--- src/rtl/ypc_pkg.sv ---
// Shared definitions for the YPC core sequencer: state encoding, datapath width, reset PC.
package ypc_pkg;

  localparam int          XLEN             = 32;
  localparam logic [31:0] RESET_PC_DEFAULT = 32'h8000_0000;
  localparam int          TIMEOUT_DEFAULT  = 255;

  typedef enum logic [2:0] {
    FETCH  = 3'd0,
    WAIT   = 3'd1,
    DECODE = 3'd2,
    EXEC   = 3'd3,
    WB     = 3'd4,
    HALT   = 3'd5,
    FAULT  = 3'd6
  } state_e;

endpackage

--- src/rtl/ypc_fetch_wdog.sv ---
// Fetch-wait watchdog, only instantiated when YPC_FETCH_TIMEOUT_EN is defined.
// expired_o is raised during the LIMIT-th consecutive WAIT cycle.
module ypc_fetch_wdog #(
  parameter int LIMIT = 255
) (
  input  logic clk,
  input  logic reset,
  input  logic clear_i,
  input  logic count_i,
  output logic expired_o
);

  localparam logic [7:0] LAST = 8'(LIMIT - 1);

  logic [7:0] cnt_q;

  always_ff @(posedge clk or negedge reset) begin
    if (!reset) begin
      cnt_q <= 8'd0;
    end else if (clear_i) begin
      cnt_q <= 8'd0;
    end else if (count_i && cnt_q != 8'hFF) begin
      cnt_q <= cnt_q + 8'd1;
    end
  end

  assign expired_o = count_i && (cnt_q == LAST);

endmodule

--- src/rtl/ypc_ctrl_fsm.sv ---
// Multi-cycle FETCH/WAIT/DECODE/EXEC/WB sequencer for the YPC core.
// Optional fetch-wait watchdog enabled by defining YPC_FETCH_TIMEOUT_EN.
module ypc_ctrl_fsm #(
  parameter logic [31:0] RESET_PC       = ypc_pkg::RESET_PC_DEFAULT,
  parameter int          XLEN           = ypc_pkg::XLEN,
  parameter int          TIMEOUT_CYCLES = ypc_pkg::TIMEOUT_DEFAULT
) (
  input  logic            clk,
  input  logic            reset,
  output logic            imem_req_vld,
  input  logic            imem_req_rdy,
  output logic [XLEN-1:0] imem_addr,
  input  logic            imem_rsp_vld,
  input  logic [31:0]     imem_rsp_data,
  output logic [31:0]     inst,
  input  logic            dec_isbreak,
  input  logic            dec_illegal,
  input  logic            dec_regwen,
  input  logic [XLEN-1:0] ex_result,
  output logic            rf_wen,
  output logic [XLEN-1:0] rf_wdata,
  output logic [XLEN-1:0] pc,
  output logic            halt,
  output logic            fault,
  output logic [XLEN-1:0] ret,
  output logic [31:0]     instret,
  output logic [2:0]      dbg_state_o
);

  import ypc_pkg::*;

  if (XLEN != 32 || TIMEOUT_CYCLES < 1 || TIMEOUT_CYCLES > 255) begin : g_bad_cfg
    $error("ypc_ctrl_fsm: unsupported XLEN or TIMEOUT_CYCLES");
  end

  state_e            state_q;
  logic [XLEN-1:0]   pc_q;
  logic [31:0]       inst_q;
  logic              rf_wen_q;
  logic [XLEN-1:0]   rf_wdata_q;
  logic              halt_q;
  logic              fault_q;
  logic [XLEN-1:0]   ret_q;
  logic [31:0]       instret_q;
  logic              timeout;

`ifdef YPC_FETCH_TIMEOUT_EN
  ypc_fetch_wdog #(.LIMIT(TIMEOUT_CYCLES)) u_wdog (
    .clk       (clk),
    .reset     (reset),
    .clear_i   ((state_q == FETCH) && imem_req_rdy),
    .count_i   (state_q == WAIT),
    .expired_o (timeout)
  );
`else
  assign timeout = 1'b0;
`endif

  // Handshakes: a request transfers on a cycle where imem_req_vld && imem_req_rdy;
  // vld stays high with a stable address until then. A response is taken only in
  // WAIT, on any cycle with imem_rsp_vld high; it has no backpressure.
  always_ff @(posedge clk or negedge reset) begin
    if (!reset) begin
      state_q    <= FETCH;
      pc_q       <= RESET_PC;
      inst_q     <= 32'd0;
      rf_wen_q   <= 1'b0;
      rf_wdata_q <= '0;
      halt_q     <= 1'b0;
      fault_q    <= 1'b0;
      ret_q      <= '0;
      instret_q  <= 32'd0;
    end else begin
      rf_wen_q <= 1'b0;
      case (state_q)
        FETCH: if (imem_req_rdy) state_q <= WAIT;
        WAIT: begin
          // A response in the same cycle the watchdog expires still wins.
          if (imem_rsp_vld) begin
            inst_q  <= imem_rsp_data;
            state_q <= DECODE;
          end else if (timeout) begin
            fault_q <= 1'b1;
            state_q <= FAULT;
          end
        end
        DECODE: begin
          if (dec_illegal) begin
            fault_q <= 1'b1;
            state_q <= FAULT;
          end else if (dec_isbreak) begin
            halt_q    <= 1'b1;
            instret_q <= instret_q + 32'd1;
            state_q   <= HALT;
          end else begin
            state_q <= EXEC;
          end
        end
        EXEC: begin
          rf_wdata_q <= ex_result;
          rf_wen_q   <= dec_regwen;
          state_q    <= WB;
        end
        WB: begin
          if (rf_wen_q) ret_q <= rf_wdata_q;
          pc_q      <= pc_q + XLEN'(4);
          instret_q <= instret_q + 32'd1;
          state_q   <= FETCH;
        end
        default: state_q <= state_q;
      endcase
    end
  end

  assign imem_req_vld = (state_q == FETCH);
  assign imem_addr    = pc_q;
  assign inst         = inst_q;
  assign rf_wen       = rf_wen_q;
  assign rf_wdata     = rf_wdata_q;
  assign pc           = pc_q;
  assign halt         = halt_q;
  assign fault        = fault_q;
  assign ret          = ret_q;
  assign instret      = instret_q;
  assign dbg_state_o  = state_q;

endmodule

--- config.mk ---
export PLATFORM = asap7
export DESIGN_NAME = ypc_ctrl_fsm
export DESIGN_NICKNAME = d
export VERILOG_FILES = /design/src/rtl/ypc_pkg.sv /design/src/rtl/ypc_fetch_wdog.sv /design/src/rtl/ypc_ctrl_fsm.sv
export SDC_FILE = /design/constraint.sdc
export NUM_CORES = 1
export LEC_CHECK = 0
export BUFFER_PORTS_ARGS = -buffer_cell BUFx2_ASAP7_75t_R
export CAP_MARGIN = 20
export CORE_MARGIN = 1
export CORE_UTILIZATION = 25
export CORNER = TC
export CTS_CLUSTER_DIAMETER = 30
export CTS_CLUSTER_SIZE = 14
export DETAILED_ROUTE_END_ITERATION = 8
export PLACE_DENSITY = 0.43
export SLEW_MARGIN = 40
export SYNTH_ARGS = -nofsm -noshare
export SYNTH_HDL_FRONTEND = slang
export SYNTH_HIERARCHICAL = 1
export SYNTH_MINIMUM_KEEP_SIZE = 0
export SYNTH_SLANG_ARGS = --single-unit
--- constraint.sdc ---
# times in ps, capacitances in fF
create_clock -name clk -period 425 [get_ports clk]
set_clock_uncertainty 5 [all_clocks]
set_input_delay 21.25 -clock clk [delete_from_list [all_inputs] [get_ports clk]]
set_output_delay 21.25 -clock clk [all_outputs]
set_load 2 [all_outputs]
After elaboration in Yosys (flattened, before gate mapping). Cells that the tools add are included.

Mux-type cells: 9. Equality and inequality tests: 8. Bitwise logic cells: 1. Reduce and logical (&&, ||, !) cells: 9. $add $sub $neg: 2.

Operator list (number): 32-bit two-way mux (2); 32-bit one-hot mux with 2 select lines (1); 32-bit by 1-bit adder with 32-bit output (second input constant) (1); 32-bit by 3-bit adder with 32-bit output (second input constant) (1); 3-bit one-hot mux with 5 select lines (1); 3-bit two-way mux (4); 3-bit AND reduction (3); 3-bit by 2-bit equality test with 1-bit output (second input constant) (2); 2-bit != test (second input constant) (3); 2-bit AND reduction (3); 5-bit nonzero test (1); 3-bit by 1-bit equality test with 1-bit output (second input constant) (1); 3-bit equality test (second input constant) (1); 3-bit logical NOT (1); 2-bit by 1-bit != test with 1-bit output (second input constant) (1); 2-bit nonzero test (1); 1-bit two-way mux (1); 1-bit NOT (1).

Input bits: 71. Register bits: 166. Logic and storage cells: 38.

Logic depth before layout (Yosys ltp). Gate-level depths: netlist of run 1.

Word-level depth: 4. Mapped depth: 7. Mapped depth without buffers: 5.

Least setup slack after synthesis of run 1. No wires, ideal clock.

Kind: register to register. From: register instret_q[4] (netlist: instret[4]). To: register instret_q[16] (netlist: instret[16]). Arrival time: 279.3 ps. Setup time: 26.8 ps. Stages on the path, launching flop included: 6. Setup slack: 113.9 ps. Required time: 393.2 ps. Buffers on the path: 0. Cells stage by stage: DFFASRHQNx1 -> OR3x1 -> OR3x2 -> OR4x1 -> OR5x1 -> XNOR2x1.

Longest elaborated chain between the ends: 4.

RTL lines: start, declared (RTL line ypc_ctrl_fsm.sv:44) `logic [31:0] instret_q;`; start signal, assigned (RTL line ypc_ctrl_fsm.sv:93) `instret_q <= instret_q + 32'd1;`; start signal, assigned (RTL line ypc_ctrl_fsm.sv:107) `instret_q <= instret_q + 32'd1;`; 32-bit by 1-bit adder with 32-bit output (*) (RTL line ypc_ctrl_fsm.sv:93, ypc_ctrl_fsm.sv:107); 32-bit two-way mux (RTL line ypc_ctrl_fsm.sv:91) `end else if (dec_isbreak) begin`; 32-bit two-way mux (RTL line ypc_ctrl_fsm.sv:88) `if (dec_illegal) begin`; 32-bit one-hot mux with 2 select lines (*) (RTL line ypc_ctrl_fsm.sv:75) `case (state_q)`.

Every way passes the cells marked *; elsewhere a longest branch is shown, timed or not. The select of a mux whose other input is x is not followed. A chain may end at the register's enable or synchronous reset.

Final worst setup path of run 1.
From: register state_q[1] (netlist: dbg_state_o[1]). To: register instret_q[26] (netlist: instret[26]).

Longest elaborated chain between the ends: 3. Elaborated cells on any way between the ends: 7.

RTL lines: start, declared (RTL line ypc_ctrl_fsm.sv:36) `state_e state_q;`; start signal, assigned (RTL line ypc_ctrl_fsm.sv:110) `default: state_q <= state_q;`; 3-bit by 2-bit equality test with 1-bit output or 3-bit equality test (tied branches) (RTL line ypc_ctrl_fsm.sv:75); 2-bit != test (no source line) or 2-bit nonzero test (tied branches); 3-bit AND reduction (no source line).

Parallel ways exist; a longest one is shown, timed or not.

==> metrics.md, run 1 <==
| Metric | Value |
|---|---|
| Area of the die | `roughly 550 µm²` |
| Sequential Area | `just over 60 µm²` |
| DR DRC count | `0` |
| Top post-synthesis cells by area | `DFFASRHQNx1 54%, XNOR2x2 7.3%, INVx1 6.4%, NOR2x1 5.7%, AO21x1 5.0%` |
| Critical Path Fanout Max | `18` |
| Crit start category | `flip-flop` |
| Logic pwr share | `between 40 and 50%` |
| Setup CP Type | `reg2reg` |
| Minimum clock period after layout | `roughly 340 ps` |
| Reported net switching power | `roughly 0.71 mW` |
| VDD IR max | `between 0.004 and 0.005 V` |
| Clk sink count | `164` |
| Number of buffers created by CTS | `17` |
| Share of the synthesized area in the top cell type | `a little over half` |
| Post-CTS setup buffer count | `0` |
| Xor-xnor portion of the synthesized cell area | `a little over 8%` |
| Post-synthesis simple-gate area fraction | `~18%` |
| Setup Viol. Count Final | `0` |
| Area growth syn-to-layout | `45.5%` |
| Ratio of cells with drive above 1 in the final layout | `between 40% and 50%` |
| Synthesized area | `~110 µm²` |
| Max Cap Viol | `0` |
| TritonCTS clock tree | `done` |
| Crit path DAT | `393 ps` |
| #FFs+latches synth | `around 160` |
| Period utilisation layout | `79.4%` |
| DR pass1 iterations | `3` |
| Post-synthesis adder-cell area fraction | `0%` |
| Antenna Diode Count | `0` |
| Area of the multi-input gates | `roughly 40 µm²` |
| Via count | `roughly 9000` |
| Initial Utilization | `between 20% and 30%` |
| Outcome | `completed` |
| Actual slew at the worst max-slew pin | `137 ps` |
| Reg2Reg Setup Slack | `88 ps` |
| Die Wd | `23.4 µm` |
| Worst Setup End Kind | `flip-flop` |
| Post-synth top area cell | `DFFASRHQNx1` |
| Fill cells | `between 2000 and 2500` |
| Leak Pwr | `128 nW` |
| Max Buffers Root-to-Sink | `2` |
| Die H | `between 20 and 25 µm` |
| First-pass GRT wire length | `roughly 4700 µm` |
| Io pins | `270` |
| Root buf cell | `BUFx8` |
| Vias in the first global route | `slightly below 9000` |
| M3 WL post-DR | `1380 µm` |
| WHS | `between 1.5 and 2 ps` |
| Port Buf Inserts | `about 270` |
| Largest net degree at the start of global routing | `65` |
| RSZ-0062 raised after global routing | `false` |
| DRT iter0 DRCs | `192` |
| TNS Setup | `0 ps` |
| P per Cell Area | `12200 nW/µm²` |
| Site row count | `slightly below 80` |
| Worst-Skew Late Latency | `about 83 ps` |
| Post-DP HPWL | `approximately 2100 µm` |
| Post-synthesis sequential area ratio | `between 50% and 60%` |
| CP required | `approximately 480 ps` |
| Global route total overflow | `0` |
| Compound-Gate Fraction of Synth Area | `under 10%` |
| Clk pin slew, worst setup/hold paths | `14 ps` |
| Clock Power Share | `about a quarter` |
| ANT nets after route | `0` |
| M2 Routed Length | `1270 µm` |
| Largest family of logic cells by synthesized area | `simple AND/OR/NAND/NOR gates` |
| Internal power | `around 1.3 mW` |
| Tightest Hold Check Type | `in2async` |
| Drt total wl | `about 3100 µm` |
| Core Area | `449 µm²` |
| Synth unique cells | `26` |
| DR WL M4 | `263 µm` |
| Post-detailed-route wirelength per cell | `1.94 µm` |
| Seq pwr share | `32.0%` |
| Total GRT Usage | `under 10%` |
| Cells after Synth | `about 800` |
| Synth Area per Inst | `0.146 µm²` |
| Via density | `around 5.7` |
| Worst relative slew slack | `57.1%` |
| Fin util | `37.0%` |
| Synth warnings | `32` |
| GPL Wtd Cong | `between 0.5 and 0.6` |
| H-tree depth | `4` |
| Final slew viol count | `0` |
| Nets | `around 1500` |
| Switching Share | `a little over a third` |
| Achievable Freq | `2.96 GHz` |
| Fin. Hold Viols | `0` |
layout make-up:
| cell class | count | area share (%) |
|---|---|---|
| clock buffer | 21 | 3.67 |
| tie | 168 | 4.42 |
| multi-input combinational | 387 | 24.0 |
| timing repair buffer | 498 | 22.4 |
| clock inverter | 11 | 0.903 |
| inverter | 169 | 4.46 |
| sequential | 164 | 37.4 |
| tap | 156 | 2.74 |
state kept, by name, summed over array words and instances, names as in the netlist:
signal / count
inst: 32
instret: 32
ret: 32
rf_wdata: 32
imem_addr: 30
dbg_state_o: 3
fault: 1
halt: 1
rf_wen: 1
worst paths after layout:
path | from | to | depth (start not counted)
max | dbg_state_o[1]$_DFFE_PN0P_ | instret[26]$_DFFE_PN0P_ | 5
min | reset | imem_addr[31]$_DFFE_PN1P_ | 5
min in group clk | ex_result[21] | rf_wdata[21]$_DFFE_PN0P_ | 4
max reg2reg | dbg_state_o[1]$_DFFE_PN0P_ | instret[26]$_DFFE_PN0P_ | 5
max in group asynchronous | reset | imem_addr[20]$_DFFE_PN0P_ | 5
min reg2reg | fault$_DFFE_PN0P_ | fault$_DFFE_PN0P_ | 1
cell usage after synthesis (all sizes together):
library cell and n:
AO21 65, TIEHI 1, OR3 63, AND3 4, AND2 8, OAI22 1
OR4 32, TIELO 1, INV 169, NOR2 75, NAND2 7, AND4 3
AND5 1, OA211 1, OR2 11, DFFASRHQN 164, XNOR2 58, OAI21 5
OR5 14, BUF 63, OA21 39
stage by stage:
| stage | power, mW | instances | setup WS, ps | area (µm²) |
|---|---|---|---|---|
| after floorplan | 1.13 | 951 | 114 | 122 |
| after global placement | 1.36 | 1319 | 96.4 | 142 |
| after detailed placement | 1.36 | 1319 | 93.5 | 142 |
| after CTS | 2.04 | 1573 | 89.0 | 166 |
| after global routing | 2.11 | 1574 | 72.7 | 166 |
| final | 2.02 | 1574 | 87.6 | 166 |
power by group through the flow:
stage	combinational (mW)	clock [mW]	sequential [mW]
floorplan	0.495	0	0.637
global placement	0.702	0	0.653
detailed placement	0.700	0	0.655
CTS	0.839	0.549	0.648
global route	0.889	0.565	0.657
finish	0.838	0.536	0.647
worst max-delay path, cell delays in order (launching register included):
cell,delay [ps]
DFFASRHQNx1,94
INVx3,25
AND4x1,50
OAI21x1,52
OR4x1,54
XNOR2x2,30
cell usage in the layout, fill, tap and decap left out, types with 4 or more instances in the layout:
master	count
BUFx2	485
INVx1	168
DFFASRHQNx1	164
TIEHIx1	164
NOR2x1	75
AO21x1	65
OR3x1	62
XNOR2x2	52
OA21x2	39
OR4x1	32
BUFx16f	16
OR5x1	14
OR2x2	11
AND2x2	8
NAND2x1	7
XNOR2x1	6
BUFx3	6
INVx3	5
OAI21x1	5
AND3x1	4
TIELOx1	4
BUFx10	4
cell families after synthesis:
kind of cell,count (synthesis)
flip-flops,164
AND/OR/NAND/NOR,218
buffers and inverters,232
XOR/XNOR,58
other,2
AO/OA/AOI/OAI,111
metal layers:
metal	GRT usage, %	part of all wire (%)
M2	15.5	41
M5	2.95	4.8
M6	0	0
M7	0	0
M3	12.7	45
M4	3.25	8.6
timing repair:
action,4_1_cts,5_1_grt
hold buffers,222,0
endpoints found under the hold margin,129,0
setup endpoints to repair,0,0
(Power assumes the default switching activity.)
==> run 2: changes to the inputs <==
Clock period 425 ps to 330 ps, I/O delays scaled along.
==> metrics.md, run 2 (synthesis results as in run 1) <==
| Metric | Value |
|---|---|
| Outcome | `completed (unchanged)` |
| VDD IR max | `0.00608 V (was 0.00431 V)` |
| GPL Wtd Cong | `0.537 (was 0.530)` |
| Via density | `5.72 (was 5.73)` |
| First-pass GRT wire length | `4820 µm (was 4740 µm)` |
| Area of the die | `547 µm² (unchanged)` |
| Crit start category | `flip-flop (unchanged)` |
| Port Buf Inserts | `265 (unchanged)` |
| Site row count | `78 (unchanged)` |
| R2r startpoint | `instret[14]$_DFFE_PN0P_ (was dbg_state_o[1]$_DFFE_PN0P_)` |
| Max Cap Viol | `0 (unchanged)` |
| Number of buffers created by CTS | `17 (unchanged)` |
| Initial Utilization | `25.4% (unchanged)` |
| DRT iter0 DRCs | `119 (was 192)` |
| Antenna Diode Count | `0 (unchanged)` |
| Drt total wl | `3110 µm (was 3050 µm)` |
| DR pass1 iterations | `3 (unchanged)` |
| TritonCTS clock tree | `done (unchanged)` |
| Non-Filler Instances | `1644 (was 1574)` |
| Finished Cell Area | `171 µm² (was 166 µm²)` |
| WHS | `1.81 ps (was 1.96 ps)` |
| Worst Setup End Kind | `flip-flop (unchanged)` |
| Crit path DAT | `373 ps (was 393 ps)` |
| Reg2Reg Setup Slack | `12 ps (was 88 ps)` |
| DR WL M4 | `276 µm (was 263 µm)` |
| Minimum clock period after layout | `318 ps (was 337 ps)` |
| Worst relative slew slack | `55.6% (was 57.1%)` |
| Crit Reg-Reg Endpoint | `instret[23]$_DFFE_PN0P_ (was instret[26]$_DFFE_PN0P_)` |
| Gates resized, CTS repair | `0` |
| Setup CP Type | `reg2reg (unchanged)` |
| Total GRT Usage | `7.00% (was 6.94%)` |
| Largest net degree at the start of global routing | `65 (unchanged)` |
| Nets | `1547 (was 1476)` |
| Die Wd | `23.4 µm (unchanged)` |
| R2r worst-path depth | `5 (unchanged)` |
| Tightest Hold Check Type | `in2async (unchanged)` |
| Die H | `23.4 µm (unchanged)` |
| Setup Viol. Count Final | `0 (unchanged)` |
| Clk pin slew, worst setup/hold paths | `14 ps (about the same)` |
| Vias in the first global route | `9087 (was 8738)` |
| Final slew viol count | `0 (unchanged)` |
| Root buf cell | `BUFx8 (unchanged)` |
| Post-DP HPWL | `2200 µm (was 2130 µm)` |
| Area growth syn-to-layout | `49.6% (was 45.5%)` |
| Via count | `9410 (was 9021)` |
| Period utilisation layout | `96.2% (was 79.4%)` |
| Dpl cell area | `144 µm² (was 142 µm²)` |
| WP buf/inv | `0 (was 1)` |
| DR DRC count | `0 (unchanged)` |
| M3 WL post-DR | `1400 µm (was 1380 µm)` |
| Delay-heaviest family, CP | `simple AND/OR/NAND/NOR gates (unchanged)` |
| Cells after DPL | `1343 (was 1319)` |
| Core Area | `449 µm² (unchanged)` |
| P per Cell Area | `15200 nW/µm² (was 12200 nW/µm²)` |
| TNS Setup | `0 ps (unchanged)` |
| CP required | `386 ps (was 481 ps)` |
| M2 Routed Length | `1270 µm (about the same)` |
| Post-detailed-route wirelength per cell | `1.89 µm (was 1.94 µm)` |
| Global route total overflow | `0 (unchanged)` |
| Leak Pwr | `134 nW (was 128 nW)` |
| ANT nets after route | `0 (unchanged)` |
| CP max stage cell | `DFFASRHQNx1 (unchanged)` |
| Max Buffers Root-to-Sink | `2 (unchanged)` |
| Most frequent cells in the layout | `536 x BUFx2, 168 x INVx1, 164 x DFFASRHQNx1, 164 x TIEHIx1, 75 x NOR2x1 (was 485 x BUFx2, 168 x INVx1, 164 x DFFASRHQNx1, 164 x TIEHIx1, 75 x NOR2x1)` |
| Clk sink count | `164 (unchanged)` |
| Fin. Hold Viols | `0 (unchanged)` |
| Commonest non-fill, non-tap cell in the layout | `BUFx2 (unchanged)` |
| Crit path largest cell delay | `71 ps (was 94 ps)` |
| Io pins | `270 (unchanged)` |
| Critical Path Fanout Max | `5 (was 18)` |
| Ratio of cells with drive above 1 in the final layout | `47.9% (was 45.3%)` |
| Worst-Skew Late Latency | `83 ps (about the same)` |
| Actual slew at the worst max-slew pin | `142 ps (was 137 ps)` |
| RSZ-0062 raised after global routing | `false (unchanged)` |
| H-tree depth | `4 (unchanged)` |
| Most used cell, CP | `OR4x1` |
| Achievable Freq | `3.15 GHz (was 2.96 GHz)` |
| Crit-path cells | `OR4x1 -> OR5x1 -> OR4x1 -> OR3x1 -> XNOR2x2 (was INVx3 -> AND4x1 -> OAI21x1 -> OR4x1 -> XNOR2x2)` |
==> run 2: worst max path at each step <==
stage                                     startpoint                   endpoint  cells after the start
final                        instret[14]$_DFFE_PN0P_    instret[23]$_DFFE_PN0P_                      5
after CTS                   imem_addr[7]$_DFFE_PN0P_  imem_addr[21]$_DFFE_PN0P_                      5
after detailed placement     instret[14]$_DFFE_PN0P_    instret[27]$_DFFE_PN0P_                      5
after global placement       instret[14]$_DFFE_PN0P_    instret[27]$_DFFE_PN0P_                      5
after floorplan               instret[4]$_DFFE_PN0P_    instret[16]$_DFFE_PN0P_                      5
after global routing      dbg_state_o[2]$_DFFE_PN0P_     instret[5]$_DFFE_PN0P_                      6
==> run 2: layout make-up <==
cell class	instances	area (µm²)
flip-flops and latches	164	62.2
clock buffers	25	6.33
repair buffers	569	42.7
clock inverters	6	0.539
multi-input cells	387	39.9
well taps	156	4.55
inverters	169	7.42
tie cells	168	7.35
fillers	2316	278
==> run 2: through the flow <==
stage / utilization [%] / total power, mW / worst slack (ps)
after global placement: 32.1 / 1.77 / 19.9
after global routing: 38.1 / 2.71 / 1.06
final: 38.1 / 2.60 / 12.4
after CTS: 38.0 / 2.62 / 15.3
after detailed placement: 32.1 / 1.77 / 16.0
after floorplan: - / 1.46 / 18.9
==> run 2: what timing repair did <==
| action | CTS | global route |
|---|---|---|
| endpoints found under the hold margin | 117 | 1 |
| hold buffers | 268 | 1 |
| setup buffers | 0 | 0 |
==> run 2: where the power goes <==
group	leakage [nW]	internal, mW	total, mW	switching [mW]
clock	10.4	0.406	0.662	0.256
combinational	97.3	0.575	1.11	0.538
sequential	26.2	0.714	0.823	0.109
==> run 2: tightest hold or removal path, cell delays in order <==
cell,delay (ps)
BUFx2,13
BUFx2,16
BUFx2,17
BUFx4f,22
BUFx2,29
==> run 2: routing by layer <==
layer,track usage [%],up-vias,share of wire [%]
M7,0,-,0
M5,2.94,0,5.2
M4,3.42,151,8.9
M3,12.9,490,45
M2,15.4,5139,41
M6,0,0,0
M1,-,3630,-
==> run 3: changes to the inputs <==
Settings changed: RECOVER_POWER set to 100.
==> metrics.md, run 3 (synthesis results as in run 1) <==
| Metric | Value |
|---|---|
| Outcome | `completed (unchanged)` |
| Critical Path Fanout Max | `5 (unchanged)` |
| Die H | `23.4 µm (unchanged)` |
| Worst relative slew slack | `40.9% (was 55.6%)` |
| GPL Wtd Cong | `0.537 (unchanged)` |
| Non-Filler Instances | `1644 (unchanged)` |
| DRT iter0 DRCs | `111 (was 119)` |
| Setup CP Type | `reg2reg (unchanged)` |
| Most frequent cells in the layout | `563 x BUFx2, 168 x INVx1, 164 x DFFASRHQNx1, 164 x TIEHIx1, 75 x NOR2x1 (was 536 x BUFx2, 168 x INVx1, 164 x DFFASRHQNx1, 164 x TIEHIx1, 75 x NOR2x1)` |
| DR WL M4 | `279 µm (was 276 µm)` |
| WP depth | `5 (unchanged)` |
| Via count | `9374 (was 9410)` |
| Largest net degree at the start of global routing | `65 (unchanged)` |
| Worst-Skew Late Latency | `83 ps (about the same)` |
| Most used cell, CP | `OR4x1 (unchanged)` |
| Total GRT Usage | `7.00% (unchanged)` |
| Crit-path cells | `OR4x1 -> OR5x1 -> OR4x1 -> OR3x1 -> XNOR2x2 (unchanged)` |
| DR pass1 iterations | `3 (unchanged)` |
| Final slew viol count | `0 (unchanged)` |
| Drt total wl | `3110 µm (about the same)` |
| Via density | `5.70 (was 5.72)` |
| Hold Path Stages | `5` |
| WP buf/inv | `0 (unchanged)` |
| Fin. Hold Viols | `0 (unchanged)` |
| Actual slew at the worst max-slew pin | `189 ps (was 142 ps)` |
| R2r worst-path depth | `5 (unchanged)` |
| Post-detailed-route wirelength per cell | `1.89 µm (about the same)` |
| VDD IR max | `0.00607 V (was 0.00608 V)` |
| Crit path DAT | `373 ps (about the same)` |
| Ratio of cells with drive above 1 in the final layout | `47.9% (unchanged)` |
| TritonCTS clock tree | `done (unchanged)` |
| Worst Setup End Kind | `flip-flop (unchanged)` |
| Core Area | `449 µm² (unchanged)` |
| DR DRC count | `0 (unchanged)` |
| Delay-heaviest family, CP | `simple AND/OR/NAND/NOR gates (unchanged)` |
| Dpl cell area | `144 µm² (unchanged)` |
| Post-layout power | `2.59 mW (was 2.60 mW)` |
| Minimum clock period after layout | `318 ps (about the same)` |
| Vias in the first global route | `9087 (unchanged)` |
| M2 Routed Length | `1270 µm (about the same)` |
| H-tree depth | `4 (unchanged)` |
| CP required | `386 ps (about the same)` |
| Global route total overflow | `0 (unchanged)` |
| ANT nets after route | `0 (unchanged)` |
| WHS | `5.59 ps (was 1.81 ps)` |
| Commonest non-fill, non-tap cell in the layout | `BUFx2 (unchanged)` |
| Crit start category | `flip-flop (unchanged)` |
| Initial Utilization | `25.4% (unchanged)` |
| Site row count | `78 (unchanged)` |
| Area growth syn-to-layout | `48.9% (was 49.6%)` |
| Period utilisation layout | `96.2% (about the same)` |
| Nets | `1547 (unchanged)` |
| Port Buf Inserts | `265 (unchanged)` |
| Die Wd | `23.4 µm (unchanged)` |
| Area of the die | `547 µm² (unchanged)` |
| Io pins | `270 (unchanged)` |
| Crit path largest cell delay | `71 ps (about the same)` |
| Cells after DPL | `1343 (unchanged)` |
| RSZ-0062 raised after global routing | `false (unchanged)` |
| Finished Cell Area | `170 µm² (was 171 µm²)` |
| Achievable Freq | `3.15 GHz (about the same)` |
| P per Cell Area | `15200 nW/µm² (about the same)` |
| Antenna Diode Count | `0 (unchanged)` |
| Tightest Hold Check Type | `in2reg (was in2async)` |
| Setup Viol. Count Final | `0 (unchanged)` |
| Fill cells | `2327 (was 2316)` |
| Clk pin slew, worst setup/hold paths | `14 ps (about the same)` |
| TNS Setup | `0 ps (unchanged)` |
| Post-DP HPWL | `2200 µm (unchanged)` |
| First-pass GRT wire length | `4820 µm (unchanged)` |
| M3 WL post-DR | `1400 µm (about the same)` |
| Clk sink count | `164 (unchanged)` |
| Max Buffers Root-to-Sink | `2 (unchanged)` |
| Root buf cell | `BUFx8 (unchanged)` |
| CP max stage cell | `DFFASRHQNx1 (unchanged)` |
| Number of buffers created by CTS | `17 (unchanged)` |
| Max Cap Viol | `0 (unchanged)` |
| Leak Pwr | `132 nW (was 134 nW)` |
[run 3: changes by cell type in the layout (fill, tap and decap cells not counted)]
cell / before / now
BUFx16f: 17 / 16
BUFx2: 536 / 563
BUFx4f: 1 / 0
BUFx3: 31 / 7
BUFx10: 4 / 3
[run 3: cell type report]
type | instances | area (µm²) | area share, %
flip-flops and latches | 164 | 62.2 | 36.5
repair buffers | 569 | 41.9 | 24.6
well taps | 156 | 4.55 | 2.67
clock inverters | 6 | 0.539 | 0.317
tie cells | 168 | 7.35 | 4.32
clock buffers | 25 | 6.33 | 3.72
multi-input cells | 387 | 39.9 | 23.5
inverters | 169 | 7.42 | 4.36
[run 3: stage by stage]
step	utilization, %	worst slack, ps
2_1_floorplan	-	18.9
3_3_place_gp	32.1	19.9
3_5_place_dp	32.1	16.0
4_1_cts	38.0	15.3
5_1_grt	37.9	1.33
6_report	37.9	12.4
[run 3: path summary, 6_finish.rpt]
path | start | to | slack [ps]
setup reg to reg | instret[14]$_DFFE_PN0P_ | instret[23]$_DFFE_PN0P_ | 12
max in group asynchronous | reset | dbg_state_o[0]$_DFFE_PN0P_ | 161
hold / removal | imem_rsp_data[28] | inst[28]$_DFFE_PN0P_ | 6
hold reg to reg | fault$_DFFE_PN0P_ | fault$_DFFE_PN0P_ | 51
min in group asynchronous | reset | imem_addr[31]$_DFFE_PN1P_ | 13
setup / recovery | instret[14]$_DFFE_PN0P_ | instret[23]$_DFFE_PN0P_ | 12
[run 3: power breakdown]
group	total, mW	switching [mW]	internal [mW]
registers	0.823	0.108	0.714
clock network	0.662	0.256	0.406
logic	1.11	0.537	0.569
[run 3: worst register-to-register path: stages, from the launching register on]
cell and delay [ps]:
DFFASRHQNx1 71, OR4x1 49, OR5x1 58, OR4x1 49, OR3x1 34, XNOR2x2 29
[run 3: routing by layer]
metal	part of all wire, %	track usage [%]	vias up
M7	0	0	-
M6	0	0	0
M5	5.2	2.94	0
M4	9.0	3.42	151
M3	45	12.9	479
M2	41	15.4	5114
M1	-	-	3630
[run 3: timing repair]
item                      CTS  global route
setup buffers               0             0
resized for setup           0             0
hold endpoints to repair  117             1
hold buffers              268             1
